==> config.mk <==
export PLATFORM = asap7
export DESIGN_NAME = branch_predictor_unit_flat
export DESIGN_NICKNAME = d
export VERILOG_FILES = /design/src/rtl/branch_predictor_unit_if.sv /design/src/rtl/branch_predictor_unit.sv /design/src/flat_wrapper.sv
export SDC_FILE = /design/constraint.sdc
export NUM_CORES = 1
export LEC_CHECK = 0
export BUFFER_PORTS_ARGS = -buffer_cell BUFx2_ASAP7_75t_R
export CORE_MARGIN = 1.5
export CORE_UTILIZATION = 30
export CORNER = WC
export CTS_CLUSTER_DIAMETER = 30
export DETAILED_ROUTE_END_ITERATION = 12
export GPL_ROUTABILITY_DRIVEN = 0
export PLACE_DENSITY = 0.52
export SYNTH_ARGS = -nofsm -noshare
export SYNTH_HDL_FRONTEND = slang
export SYNTH_SLANG_ARGS = --single-unit
==> constraint.sdc <==
# times in ps, capacitances in fF
create_clock -name clk -period 4870 [get_ports clk]
set_input_delay 487 -clock clk [delete_from_list [all_inputs] [get_ports clk]]
set_output_delay 487 -clock clk [all_outputs]
set_load 5 [all_outputs]
==> src/rtl/branch_predictor_unit_if.sv <==
// Purpose: signal bundle between the fetch/execute pipeline stages and the
//          branch predictor unit.
// Ports (modport view of the predictor = slave):
//   Pc_F, prediction_F, target_F                 fetch-side lookup
//   update_E, Pc_E, real_Value_E, target_E,
//   prediction_E, predTarget_E                   EX-side branch resolution
//   flush, correct_Pc, selectCorrectPcPlus1      mispredict redirect
//   branch_cnt, mispred_cnt                      statistics
interface branch_predictor_unit_if #(
    parameter int PC_W   = 5,
    parameter int STAT_W = 16
);
    logic [PC_W-1:0]   Pc_F;
    logic              prediction_F;
    logic [PC_W-1:0]   target_F;
    logic              update_E;
    logic [PC_W-1:0]   Pc_E;
    logic              real_Value_E;
    logic [PC_W-1:0]   target_E;
    logic              prediction_E;
    logic [PC_W-1:0]   predTarget_E;
    logic              flush;
    logic [PC_W-1:0]   correct_Pc;
    logic              selectCorrectPcPlus1;
    logic [STAT_W-1:0] branch_cnt;
    logic [STAT_W-1:0] mispred_cnt;

    modport master (
        output Pc_F, update_E, Pc_E, real_Value_E, target_E, prediction_E, predTarget_E,
        input  prediction_F, target_F, flush, correct_Pc, selectCorrectPcPlus1,
               branch_cnt, mispred_cnt
    );

    modport slave (
        input  Pc_F, update_E, Pc_E, real_Value_E, target_E, prediction_E, predTarget_E,
        output prediction_F, target_F, flush, correct_Pc, selectCorrectPcPlus1,
               branch_cnt, mispred_cnt
    );
endinterface

==> src/rtl/branch_predictor_unit.sv <==
// Purpose: fetch-side dynamic branch predictor. A table of 2-bit saturating
//          counters plus a direct-mapped target buffer, both indexed by the
//          full PC. Lookup is combinational for IF; training happens on the
//          clock edge when EX resolves a branch. Mispredicts raise flush and
//          the corrected PC combinationally. Saturating statistics counters
//          track resolved branches and mispredictions.
// Ports:
//   clk    rising-edge clock
//   reset  asynchronous, active-high reset
//   bus    branch_predictor_unit_if.slave (lookup, resolve, redirect, stats)
module branch_predictor_unit #(
    parameter int         PC_W     = 5,
    parameter logic [1:0] INIT_CNT = 2'b01,
    parameter int         STAT_W   = 16
) (
    input  logic                   clk,
    input  logic                   reset,
    branch_predictor_unit_if.slave bus
);
    localparam int unsigned DEPTH = 2 ** PC_W;

    typedef enum logic [1:0] {
        SNT = 2'b00,
        WNT = 2'b01,
        WT  = 2'b10,
        ST  = 2'b11
    } cnt_e;

    // Tables are packed so the whole array can be cleared in one reset assignment.
    logic [DEPTH-1:0][1:0]      r_cnt;
    logic [DEPTH-1:0]           r_valid;
    logic [DEPTH-1:0][PC_W-1:0] r_btb;
    logic [STAT_W-1:0]          r_branch_cnt;
    logic [STAT_W-1:0]          r_mispred_cnt;

    cnt_e w_cnt_F;
    cnt_e w_cnt_E;
    cnt_e w_cnt_next;
    logic w_mis;

    // Lookup reads the registered table, so a same-cycle update is not visible.
    assign w_cnt_F          = cnt_e'(r_cnt[bus.Pc_F]);
    assign bus.prediction_F = r_valid[bus.Pc_F] & ((w_cnt_F == WT) | (w_cnt_F == ST));
    assign bus.target_F     = r_btb[bus.Pc_F];

    // A predicted-taken branch with the right direction but a stale target still mispredicts.
    assign w_mis = bus.update_E &
                   ((bus.prediction_E != bus.real_Value_E) |
                    (bus.prediction_E & bus.real_Value_E & (bus.predTarget_E != bus.target_E)));

    assign bus.flush                = w_mis;
    assign bus.correct_Pc           = bus.real_Value_E ? bus.target_E : bus.Pc_E + PC_W'(1);
    assign bus.selectCorrectPcPlus1 = w_mis & ~bus.real_Value_E;
    assign bus.branch_cnt           = r_branch_cnt;
    assign bus.mispred_cnt          = r_mispred_cnt;

    // Next state of the counter being trained.
    assign w_cnt_E = cnt_e'(r_cnt[bus.Pc_E]);

    always_comb begin
        w_cnt_next = w_cnt_E;
        if (bus.real_Value_E) begin
            unique case (w_cnt_E)
                SNT: w_cnt_next = WNT;
                WNT: w_cnt_next = WT;
                WT:  w_cnt_next = ST;
                ST:  w_cnt_next = ST;
            endcase
        end else begin
            unique case (w_cnt_E)
                SNT: w_cnt_next = SNT;
                WNT: w_cnt_next = SNT;
                WT:  w_cnt_next = WNT;
                ST:  w_cnt_next = WT;
            endcase
        end
    end

    always_ff @(posedge clk or posedge reset) begin
        if (reset) begin
            r_cnt         <= {DEPTH{INIT_CNT}};
            r_valid       <= '0;
            r_btb         <= '0;
            r_branch_cnt  <= '0;
            r_mispred_cnt <= '0;
        end else begin
            if (bus.update_E) begin
                r_cnt[bus.Pc_E] <= w_cnt_next;
                if (bus.real_Value_E) begin
                    r_btb[bus.Pc_E]   <= bus.target_E;
                    r_valid[bus.Pc_E] <= 1'b1;
                end
                if (r_branch_cnt != '1) begin
                    r_branch_cnt <= r_branch_cnt + STAT_W'(1);
                end
            end
            if (w_mis && (r_mispred_cnt != '1)) begin
                r_mispred_cnt <= r_mispred_cnt + STAT_W'(1);
            end
        end
    end
endmodule

==> src/flat_wrapper.sv <==
// flat-port wrapper written by rule: the top's interface ports become plain ports
module branch_predictor_unit_flat 
#(
    parameter int         PC_W     = 5,
    parameter logic [1:0] INIT_CNT = 2'b01,
    parameter int         STAT_W   = 16
)
  (clk, reset, bus_Pc_F, bus_update_E, bus_Pc_E, bus_real_Value_E, bus_target_E, bus_prediction_E, bus_predTarget_E, bus_prediction_F, bus_target_F, bus_flush, bus_correct_Pc, bus_selectCorrectPcPlus1, bus_branch_cnt, bus_mispred_cnt);
  branch_predictor_unit_if #(.PC_W(PC_W), .STAT_W(STAT_W)) bus_i ();
  input  logic clk;
  input  logic reset;
  input wire logic [$bits(bus_i.Pc_F)-1:0] bus_Pc_F;
  input wire logic [$bits(bus_i.update_E)-1:0] bus_update_E;
  input wire logic [$bits(bus_i.Pc_E)-1:0] bus_Pc_E;
  input wire logic [$bits(bus_i.real_Value_E)-1:0] bus_real_Value_E;
  input wire logic [$bits(bus_i.target_E)-1:0] bus_target_E;
  input wire logic [$bits(bus_i.prediction_E)-1:0] bus_prediction_E;
  input wire logic [$bits(bus_i.predTarget_E)-1:0] bus_predTarget_E;
  output wire logic [$bits(bus_i.prediction_F)-1:0] bus_prediction_F;
  output wire logic [$bits(bus_i.target_F)-1:0] bus_target_F;
  output wire logic [$bits(bus_i.flush)-1:0] bus_flush;
  output wire logic [$bits(bus_i.correct_Pc)-1:0] bus_correct_Pc;
  output wire logic [$bits(bus_i.selectCorrectPcPlus1)-1:0] bus_selectCorrectPcPlus1;
  output wire logic [$bits(bus_i.branch_cnt)-1:0] bus_branch_cnt;
  output wire logic [$bits(bus_i.mispred_cnt)-1:0] bus_mispred_cnt;
  assign bus_i.Pc_F = bus_Pc_F;
  assign bus_i.update_E = bus_update_E;
  assign bus_i.Pc_E = bus_Pc_E;
  assign bus_i.real_Value_E = bus_real_Value_E;
  assign bus_i.target_E = bus_target_E;
  assign bus_i.prediction_E = bus_prediction_E;
  assign bus_i.predTarget_E = bus_predTarget_E;
  assign bus_prediction_F = bus_i.prediction_F;
  assign bus_target_F = bus_i.target_F;
  assign bus_flush = bus_i.flush;
  assign bus_correct_Pc = bus_i.correct_Pc;
  assign bus_selectCorrectPcPlus1 = bus_i.selectCorrectPcPlus1;
  assign bus_branch_cnt = bus_i.branch_cnt;
  assign bus_mispred_cnt = bus_i.mispred_cnt;
  branch_predictor_unit #(.PC_W(PC_W), .INIT_CNT(INIT_CNT), .STAT_W(STAT_W)) u_core (.clk(clk), .reset(reset), .bus(bus_i));
endmodule
-- Word-level counts from Yosys, hierarchy flattened
Index checks and enable logic that the tools add are counted.
- word-level logic and storage cells: 118
- output and inout port bits: 45
- latch bits: 0
- bits in writable memories: 0
- flip-flop bits (word level): 288
- memories kept: 0
- bits in read-only memories: 0
- reductions and logical operators: 7
- shift-type cells: 0
- equal/unequal tests: 9
- bitwise logic cells: 9
- divide/modulo/power cells: 0
- $add $sub $neg: 3
- order comparisons: 3
- multiplexer cells: 20
- multipliers: 0
- operator list (kind ; count):
    160-bit bitwise mux ; 1
    64-bit bitwise mux ; 1
    16-bit by 1-bit adder with 16-bit output, second input constant ; 2
    16-bit inequality test, second input constant ; 2
    32-bit OR ; 1
    5-bit binary-select mux with 5-bit select ; 1
    5-bit demux with 5-bit select ; 1
    2-bit binary-select mux with 5-bit select ; 2
    5-bit two-way mux ; 3
    5-bit by 6-bit less-than comparator with 1-bit output, second input constant ; 2
    2-bit case mux with 3 select lines ; 2
    2-bit demux with 5-bit select ; 1
    2-bit equality test, second input constant ; 4
    2-bit two-way mux ; 4
    5-bit by 1-bit adder with 5-bit output, second input constant ; 1
    1-bit bitwise AND ; 5
    1-bit binary-select mux with 5-bit select ; 1
    1-bit demux with 5-bit select ; 1
    5-bit by 1-bit >= comparator with 1-bit output, second input constant ; 1
    5-bit inequality test ; 1
    2-bit AND reduction ; 2
    2-bit OR reduction ; 2
    2-bit by 1-bit equality test with 1-bit output, second input constant ; 1
    1-bit logical AND ; 2
    other kinds (5) ; 7

-- Longest topological paths before layout
Gate-level depths: netlist of the first run.
- word-level depth: 7
- depth in mapped cells: 11
- depth with buffers taken out: 7

-- Worst setup path after synthesis of the first run
No wires, ideal clock.
- kind: input to output
- start: in bus_Pc_F[0]
- end: out bus_prediction_F
- path slack: 3534.5 ps
- path buffers: 2
- data arrival time: 848.5 ps
- cell stages on the path: 9
- cell sequence: BUFx2 > INVx1 > BUFx2 > OR3x1 > AND3x1 > OR3x1 > AND3x1 > OR3x1 > NAND2x1
- cells in the longest elaborated chain, start to end: 5
- elaborated cells between the ends (all ways): 8
- those cells by class: 2 x eq/ne; 4 x mux; 2 x bitwise
- RTL lines (element ; RTL line ; text):
    start: declaration ; flat_wrapper.sv:12 ; input wire logic [$bits(bus_i.Pc_F)-1:0] bus_Pc_F;
    2-bit binary-select mux with 5-bit select ; branch_predictor_unit.sv:42 ; assign w_cnt_F = cnt_e'(r_cnt[bus.Pc_F]);
    2-bit two-way mux (implied by the code) ; branch_predictor_unit.sv:42 ;
    2-bit equality test ; branch_predictor_unit.sv:43 ; assign bus.prediction_F = r_valid[bus.Pc_F] & ((w_cnt_F == WT) | (w_cnt_F == ST));
    1-bit OR ; branch_predictor_unit.sv:43 ;
    1-bit bitwise AND (*) ; branch_predictor_unit.sv:43 ;
    end: declaration ; flat_wrapper.sv:19 ; output wire logic [$bits(bus_i.prediction_F)-1:0] bus_prediction_F;
Mark *: on every way between the ends. The rest lies on a longest branch, timed or not. The select of a mux whose other input is x is not followed.

-- Final worst setup path of the first run
- start: in bus_Pc_F[0]
- end: out bus_target_F[3]
- cells in the longest elaborated chain, start to end: 2
- RTL lines (element ; RTL line ; text):
    5-bit binary-select mux with 5-bit select ; branch_predictor_unit.sv:44 ; assign bus.target_F = r_btb[bus.Pc_F];
    5-bit two-way mux (implied by the code) ; branch_predictor_unit.sv:44 ;
    end: declaration ; flat_wrapper.sv:20 ; output wire logic [$bits(bus_i.target_F)-1:0] bus_target_F;
Every way passes these cells. The select of a mux whose other input is x is not followed.

==> flow_summary_export.csv, run 1 <==
group,metric,value,unit
outcome,outcome,"finished clean",
sta,rsz0062_at_grt,"false",
final_layout,drive_gt1_share,28.71,%
routing,wirelength,6006,µm
job,maxCapViolCount,0,
synth,yosys.area.top_type,"DFFASRHQNx1",
sta,tightest_slew,297.6,ps
setup_path,critPathRequiredTime,4383,ps
final_layout,fin_nets,1981,
setup_path,worst_setup_path_end_kind,"output port",
synth,synth-simple-area-share,21.86,%
synth,yosysTopAreaCellShare,46.58,%
power,power,161.9,µW
power,power.leakage,2335,nW
synth,ys.warnings.count,1,
setup_path,cpMostUsedCell,"BUFx2",
clocking,cts_tree,"done",
sta,fin_crit,1573,ps
synth,synth_commonest_cells,"NAND2x1, DFFASRHQNx1, OA21x2",
clocking,cts_buffer_depth,3,
final_layout,instances_no_fill,2226,
final_layout,diodes,0,
setup_path,worstPathArrival,1086,ps
sta,hold_viol_final,0,
routing,drtIter0Drc,337,
sta,fin_worst_skew,11.68,ps
sta,holdWs,80.25,ps
synth,synthMostInstantiatedCell,"NAND2x1",
routing,drc_errors,0,
grt,overflow,0,
clocking,cts_buffers,19,
clocking,cts_resized,0,
synth,syn_area_per_cell,0.1398,µm²
final_layout,final.fill_count,3680,
synth,synth_comb_area_leader,"compound AO/OA/AOI/OAI gates",
floorplan,num_rows,103,
place,hpwlAfterDp,4048,µm
synth,netlist_area,234.4,µm²
synth,synth.distinct_cells,30,
power,switchingPower,50.02,µW
setup_path,cpPeakStageDelay,101,ps
power,ir_drop,0.2259,mV
synth,synth_cells,1676,
sta,maxSlewViolCount,0,
setup_path,start_kind,"primary input",
sta,tns,0,ps
setup_path,rrSetupSlack,4275,ps
synth,synth-main-ff-cell,"DFFASRHQNx1",
sta,final-setup-viol-count,0,
setup_path,critical-path-top-delay-family,"buffers and inverters",
floorplan,core,776.4,µm²
synth,synthArstFlopShare,100.0,%
clocking,htree_levels,1,
power,sw_frac_of_total,30.89,%
power,power_frac_seq,43.2,%
synth,synth_xor_area_share,2.146,%
synth,synth_fa_ha_area_share,0,%
grt,grt_pass1_wl,8814,µm
synth,synth-seq-cells,288,
place,placed_cell_area,252.2,µm²
sta,fmax,0.6357,GHz
worst_hold_path,hp-class,"flop to flop",
routing,wl_per_cell,2.698,µm
clocking,clock_sinks,288,
power,p_clk_share,26.8,%
power,internal-power,109.6,µW
routing,num_vias,16560,
setup_path,crit_buf_inv,4,
synth,synthTopCellsByArea,"DFFASRHQNx1, NAND2x1, OA21x2",
power,p_per_area,623.9,nW/µm²
floorplan,die-area,958.0,µm²
clocking,clock_latency,127,ps
grt,grt_use_total,7.260,%
setup_path,worstSetupPathType,"primary input to output port",
routing,drt_pass1_iterations,4,
grt,grt_max_degree,84,
synth,synth_compound_area_share,22.05,%
place,portBuffers,69,
grt,grt_pass1_vias,14200,
clocking,cts.clk_slew.worst_paths,22,ps
setup_path,path_max_fanout,32,
setup_path,cp_slowest_cell,"BUFx2",
final_layout,final_area,259.5,µm²
synth,yosysSeqAreaShare,46.58,%
sta,period_share,32.30,%
place,placedCellCount,2193,
setup_path,cp_cell_sequence,"BUFx2 -> INVx2 -> BUFx2 -> OA211x2 -> OR3x1 -> AND3x1 -> OR3x1 -> OA21x2 -> BUFx2",
floorplan,ios,70,
routing,viasPerCell,7.438,
power,power_frac_comb,30.0,%
clocking,cts_root_buffer,"BUFx8",
sta,maxSlewHeadroom,6.985,%
floorplan,fp.dieW,30.95,µm
clocking,hold_buffers,0,
clocking,postCtsSetupRepairBufs,0,
floorplan,die_h,30.95,µm
routing,ant_nets,0,
final_layout,syn_to_final_growth,10.73,%
floorplan,initial_core_util,30.19,%
==> power by group through the flow <==
| stage | clock network, mW | registers, mW | logic (mW) |
|---|---|---|---|
| 6_report | 0.0434 | 0.0699 | 0.0486 |
| 5_1_grt | 0.0460 | 0.0705 | 0.0512 |
| 4_1_cts | 0.0441 | 0.0699 | 0.0488 |
| 3_5_place_dp | 0 | 0.0708 | 0.0486 |
| 3_3_place_gp | 0 | 0.0708 | 0.0484 |
| 2_1_floorplan | 0 | 0.0708 | 0.0425 |
==> path summary, 6_finish.rpt <==
kind,from,end,depth (start not counted)
worst max-delay path,bus_Pc_F[0],bus_target_F[3],9
worst min-delay path,u_core.r_valid[8],u_core.r_valid[8],1
min in group asynchronous,reset,u_core.r_cnt[43],2
worst min register to register,u_core.r_valid[8],u_core.r_valid[8],1
max in group asynchronous,reset,u_core.r_btb[8],4
worst max register to register,u_core.bus.branch_cnt[9],u_core.bus.branch_cnt[14],7
==> kinds of logic (layout without fill, tap and decap cells) <==
| family | count (synthesis) | count (layout) |
|---|---|---|
| other | 1 | 288 |
| and+or+nand+nor | 579 | 579 |
| AOI/OAI and AO/OA | 482 | 482 |
| DFF | 288 | 288 |
| xor gates and xnor gates | 31 | 31 |
| buffers and inverters | 295 | 300 |
==> flip-flops by register name (all words and copies together) (netlist names) <==
| register | cells |
|---|---|
| u_core.bus.mispred_cnt | 16 |
| u_core.r_cnt | 64 |
| u_core.r_btb | 160 |
| u_core.r_valid | 32 |
| u_core.bus.branch_cnt | 16 |
==> layout make-up <==
cell class	instances	area (µm²)	area share, %
timing repair buffer	98	7.523	2.899
clock inverter	5	0.4228	0.1629
tap	258	7.523	2.899
tie	288	12.60	4.854
multi-input combinational	1092	108.0	41.60
sequential	288	109.2	42.06
clock buffer	28	6.882	2.652
inverter	169	7.450	2.871
==> metal layers <==
| metal | track usage [%] | part of all wire [%] | vias up | wire length, µm |
|---|---|---|---|---|
| M1 | - | - | 5820 | - |
| M2 | 18.30 | 42 | 9826 | 2546 |
| M3 | 14.72 | 48 | 836 | 2910 |
| M4 | 1.276 | 7.4 | 75 | 444 |
| M5 | 1.020 | 1.7 | 0 | 105 |
| M6 | 0 | 0 | 0 | 0 |
| M7 | 0 | 0 | - | 0 |
==> metrics by stage <==
stage                     setup slack, ps  util (%)
after floorplan                      2553         -
after global placement               3315     32.49
after detailed placement             3307     32.49
after CTS                            3307     33.43
after global routing                 3277     33.43
final                                3297     33.43
==> layout by cell type (no fill, tap or decap) <==
cell and instances:
NAND2x1 325, DFFASRHQNx1 288, TIEHIx1 288, OA21x2 215
INVx1 167, AO21x1 128, BUFx2 92, OA211x2 91
OR3x1 90, AND3x1 61, OR2x2 42, XNOR2x2 21
AND2x2 18, OA31x2 18, NOR2x1 17, OA22x2 16
BUFx16f 16, OR4x1 13, OAI21x1 13, OR5x1 8
XOR2x2 6, BUFx8 6, XNOR2x1 4, BUFx3 4
BUFx5 4, INVx3 3, OR3x2 2, INVx4 2
BUFx10 2, BUFx6f 2, NAND2x2 1, OR4x2 1
AOI22x1 1, AND2x4 1, INVx2 1, INVx6 1
(Power assumes the default switching activity.)
==> run 2, diff against run 1 <==
- clock period: 4870 -> 1535 ps (I/O delays scaled with it)
==> flow_summary_export.csv, run 2 (same netlist as run 1, synthesis figures left out) <==
group,metric,value,unit
clocking,cts.clk_slew.worst_paths,22,ps
clocking,cts_resized,0,
final_layout,top_regs,"u_core.r_btb: 160 flops, u_core.r_cnt: 64 flops, u_core.r_valid: 32 flops",
final_layout,final_area,260.3,µm²
sta,rsz0062_at_grt,"false",
routing,wl_per_cell,2.692,µm
final_layout,drive_gt1_share,28.75,%
sta,final-setup-viol-count,0,
setup_path,path_max_fanout,90,
clocking,clock_latency,131,ps
grt,grt_pass1_wl,8844,µm
setup_path,worstSetupPathType,"primary input to output port",
place,place_ws,650.0,ps
floorplan,num_rows,103,
setup_path,worstPathArrival,765,ps
place,hpwlAfterDp,3938,µm
worst_hold_path,hp-class,"primary input to asynchronous set/reset pin",
sta,tightest_slew,282.5,ps
sta,fin_crit,918.8,ps
sta,maxSlewViolCount,0,
sta,hold_viol_final,0,
final_layout,final_common_cell,"NAND2x1",
routing,ant_nets,0,
power,ir_drop,0.8140,mV
sta,maxSlewHeadroom,11.71,%
grt,grt_max_degree,91,
clocking,clock_sinks,288,
clocking,htree_levels,1,
routing,wirelength,5994,µm
outcome,outcome,"finished clean",
setup_path,start_kind,"primary input",
routing,drt_pass1_iterations,4,
floorplan,fp.dieW,30.95,µm
power,power.leakage,2348,nW
sta,tns,0,ps
routing,drc_errors,0,
setup_path,worst_setup_path_end_kind,"output port",
final_layout,diodes,0,
job,maxCapViolCount,0,
sta,fin_worst_skew,9.279,ps
clocking,postCtsSetupRepairBufs,0,
clocking,cts_buffer_depth,3,
final_layout,largest_register,"u_core.r_btb",
grt,overflow,0,
clocking,cts_tree,"done",
power,power,518.6,µW
setup_path,critPathRequiredTime,1382,ps
sta,holdWs,66.86,ps
floorplan,die-area,958.0,µm²
routing,drtIter0Drc,469,
final_layout,final_cell_mix,"NAND2x1, DFFASRHQNx1, TIEHIx1",
clocking,hold_buffers,0,
floorplan,ios,70,
power,p_per_area,1993,nW/µm²
final_layout,instances_no_fill,2227,
final_layout,fin_nets,1980,
sta,worst_slack,616.2,ps
floorplan,initial_core_util,30.19,%
final_layout,final_util,33.52,%
grt,grt_use_total,7.261,%
floorplan,die_h,30.95,µm
floorplan,core,776.4,µm²
place,portBuffers,69,
final_layout,largest_reg_flops,160,
routing,viasPerCell,7.422,
place,placed_cell_area,252.0,µm²
routing,num_vias,16530,
place,placedCellCount,2191,
final_layout,syn_to_final_growth,11.05,%
grt,grt_pass1_vias,14510,
sta,fmax,1.088,GHz
sta,period_share,59.86,%
clocking,cts_root_buffer,"BUFx8",
clocking,cts_buffers,20,
-- run 2: cell count changes in the layout (fill, tap and decap cells not counted), moves of 2 or more --
| cell | change |
|---|---|
| INVx5 | +3 |
| BUFx16f | +2 |
| BUFx3 | -2 |
| BUFx8 | -2 |
-- run 2: worst paths after layout --
check                                          from                        end  slack [ps]  cells past startpoint
max                                     bus_Pc_F[1]            bus_target_F[0]         616                      9
min                                           reset           u_core.r_cnt[49]          67                      2
max reg2reg                u_core.bus.branch_cnt[9]  u_core.bus.branch_cnt[14]         937                      7
min reg2reg                       u_core.r_valid[6]          u_core.r_valid[6]          79                      1
max in group asynchronous                     reset            u_core.r_cnt[4]        1195                      3
min in group clk                  u_core.r_valid[6]          u_core.r_valid[6]          79                      1
-- run 2: critical path, cell delays in order --
cell	delay [ps]
BUFx6f	82
BUFx5	142
NAND2x1	36
OA211x2	67
OR3x1	47
AND3x1	27
AO21x1	39
OA21x2	40
BUFx2	43
-- run 2: layout make-up --
class / instances / area [µm²]
Clock buffer: 27 / 7.232
Clock inverter: 9 / 1.035
Fill cell: 3714 / 516.1
Inverter: 169 / 7.480
Multi-Input combinational cell: 1092 / 108.0
Sequential cell: 288 / 109.2
Tap cell: 258 / 7.523
Tie cell: 288 / 12.60
Timing Repair Buffer: 96 / 7.275
-- run 2: where the power goes --
| group | internal (mW) | switching (mW) |
|---|---|---|
| Combinational | 0.0767 | 0.0732 |
| Sequential | 0.197 | 0.0219 |
| Clock | 0.0797 | 0.0677 |
| Total | 0.353 | 0.163 |
-- run 2: layer usage --
metal	track usage [%]	up-vias	routed length [µm]
M7	0	-	0
M6	0	0	0
M5	0.7933	0	92
M4	1.412	83	438
M3	14.64	771	2898
M2	18.45	9853	2564
M1	-	5821	-
==> run 3, diff against run 2 <==
- clock period: 1535 -> 940 ps (I/O delays scaled with it)
==> flow_summary_export.csv, run 3 (same netlist as run 1, synthesis figures left out) <==
group,metric,value,unit
setup_path,rrSetupSlack,341,ps
final_layout,final_cell_mix,"NAND2x1, DFFASRHQNx1, TIEHIx1",
grt,grt_max_degree,82,
routing,ant_nets,0,
setup_path,worstSetupPathType,"primary input to output port",
power,ir_drop,1.304,mV
final_layout,syn_to_final_growth,11.42,%
routing,drt_pass1_iterations,4,
sta,maxSlewHeadroom,15.46,%
sta,tns,0,ps
floorplan,ios,70,
final_layout,final_util,33.64,%
worst_hold_path,hp-class,"primary input to asynchronous set/reset pin",
power,p_per_area,3284,nW/µm²
clocking,hold_buffers,1,
sta,tightest_slew,270.5,ps
final_layout,largest_reg_flops,160,
floorplan,core,776.4,µm²
sta,fin_crit,739.9,ps
grt,overflow,0,
setup_path,start_kind,"primary input",
setup_path,r2r_cells,7,
setup_path,worstPathArrival,646,ps
final_layout,final.fill_count,3781,
sta,hold_viol_final,0,
sta,fin_worst_skew,13.56,ps
final_layout,drive_gt1_share,28.85,%
clocking,clock_latency,131,ps
routing,wl_per_cell,2.605,µm
job,maxCapViolCount,0,
grt,grt_pass1_wl,8660,µm
final_layout,fin_nets,1983,
routing,drtIter0Drc,293,
power,power.leakage,2373,nW
setup_path,critPathRequiredTime,846,ps
clocking,clock_sinks,288,
routing,num_vias,16380,
routing,drc_errors,0,
clocking,cts_buffers,20,
grt,grt_pass1_vias,14270,
clocking,cts_root_buffer,"BUFx8",
floorplan,die_h,30.95,µm
floorplan,fp.dieW,30.95,µm
floorplan,initial_core_util,30.19,%
sta,maxSlewViolCount,0,
floorplan,num_rows,103,
setup_path,path_max_fanout,63,
clocking,cts_buffer_depth,3,
final_layout,final_common_cell,"NAND2x1",
final_layout,seqCellArea,109.2,µm²
routing,wirelength,5810,µm
sta,period_share,78.72,%
floorplan,die-area,958.0,µm²
final_layout,largest_register,"u_core.r_btb",
place,hpwlAfterDp,3910,µm
place,portBuffers,69,
clocking,postCtsSetupRepairBufs,0,
grt,grt_use_total,7.075,%
setup_path,worst_setup_path_end_kind,"output port",
setup_path,r2r-end,"u_core.bus.branch_cnt[14]",
clocking,htree_levels,1,
clocking,cts_tree,"done",
clocking,cts.clk_slew.worst_paths,23,ps
setup_path,worstReg2RegStart,"u_core.bus.branch_cnt[9]",
sta,final-setup-viol-count,0,
routing,viasPerCell,7.345,
final_layout,top_regs,"u_core.r_btb: 160 flops, u_core.r_cnt: 64 flops, u_core.r_valid: 32 flops",
sta,rsz0062_at_grt,"false",
sta,fmax,1.351,GHz
clocking,cts_resized,0,
final_layout,multi_input_area,108.0,µm²
final_layout,diodes,0,
sta,holdWs,14.26,ps
outcome,outcome,"finished clean",
[run 3: changes by cell type in the layout (fill, tap and decap cells not counted), sizes merged]
cell / before / now
INV: 177 / 172
CKINVDC: 1 / 0
BUF: 123 / 132
[run 3: worst max path at each step]
stage	startpoint	to	slack (ps)
3_5_place_dp	bus_Pc_E[0]	u_core.r_cnt[6]	174
3_3_place_gp	bus_Pc_E[0]	u_core.r_cnt[6]	188
4_1_cts	bus_Pc_F[1]	bus_target_F[4]	233
2_1_floorplan	reset	u_core.r_cnt[0]	232
5_1_grt	bus_Pc_F[1]	bus_target_F[4]	187
6_report	bus_Pc_F[1]	bus_target_F[4]	200
[run 3: power breakdown]
group	leakage, nW	switching (mW)	internal, mW	total, mW
logic	1430	0.119	0.125	0.246
registers	759	0.0356	0.322	0.358
clock network	183	0.107	0.147	0.253
total	2370	0.261	0.594	0.858
[run 3: final cells by class]
| cell class | count | share of cell area [%] |
|---|---|---|
| Clock inverter | 3 | 0.1061 |
| Timing Repair Buffer | 99 | 2.931 |
| Sequential cell | 288 | 41.80 |
| Clock buffer | 33 | 3.221 |
| Multi-Input combinational cell | 1092 | 41.34 |
| Inverter | 169 | 2.892 |
| Tie cell | 288 | 4.824 |
| Tap cell | 258 | 2.881 |
[run 3: per-layer routing]
layer  global-route usage [%]  vias up  wire length, µm  share of wire [%]
M7                          0        -                0                  0
M5                     0.9337        2               92                1.6
M6                          0        0                0                  0
M2                      18.38     9665             2547                 44
M1                          -     5825                -                  -
M3                      13.83      814             2723                 47
M4                      1.376       73              446                7.7
[run 3: metrics by stage]
step	cell area [µm²]	instances	worst slack (ps)	total power [mW]
floorplan	247.0	1963	232.1	0.5736
global placement	252.4	2193	187.5	0.6073
detailed placement	252.4	2193	174.1	0.6092
CTS	261.2	2230	232.6	0.8627
global route	261.2	2230	187.4	0.8863
finish	261.2	2230	200.1	0.8576
[run 3: critical path: stages]
cell and delay (ps):
BUFx6f 48, BUFx5 126, NAND2x1 28, OA211x2 62
OR3x1 53, AND3x1 30, OR3x1 48, OA21x2 31
BUFx2 43
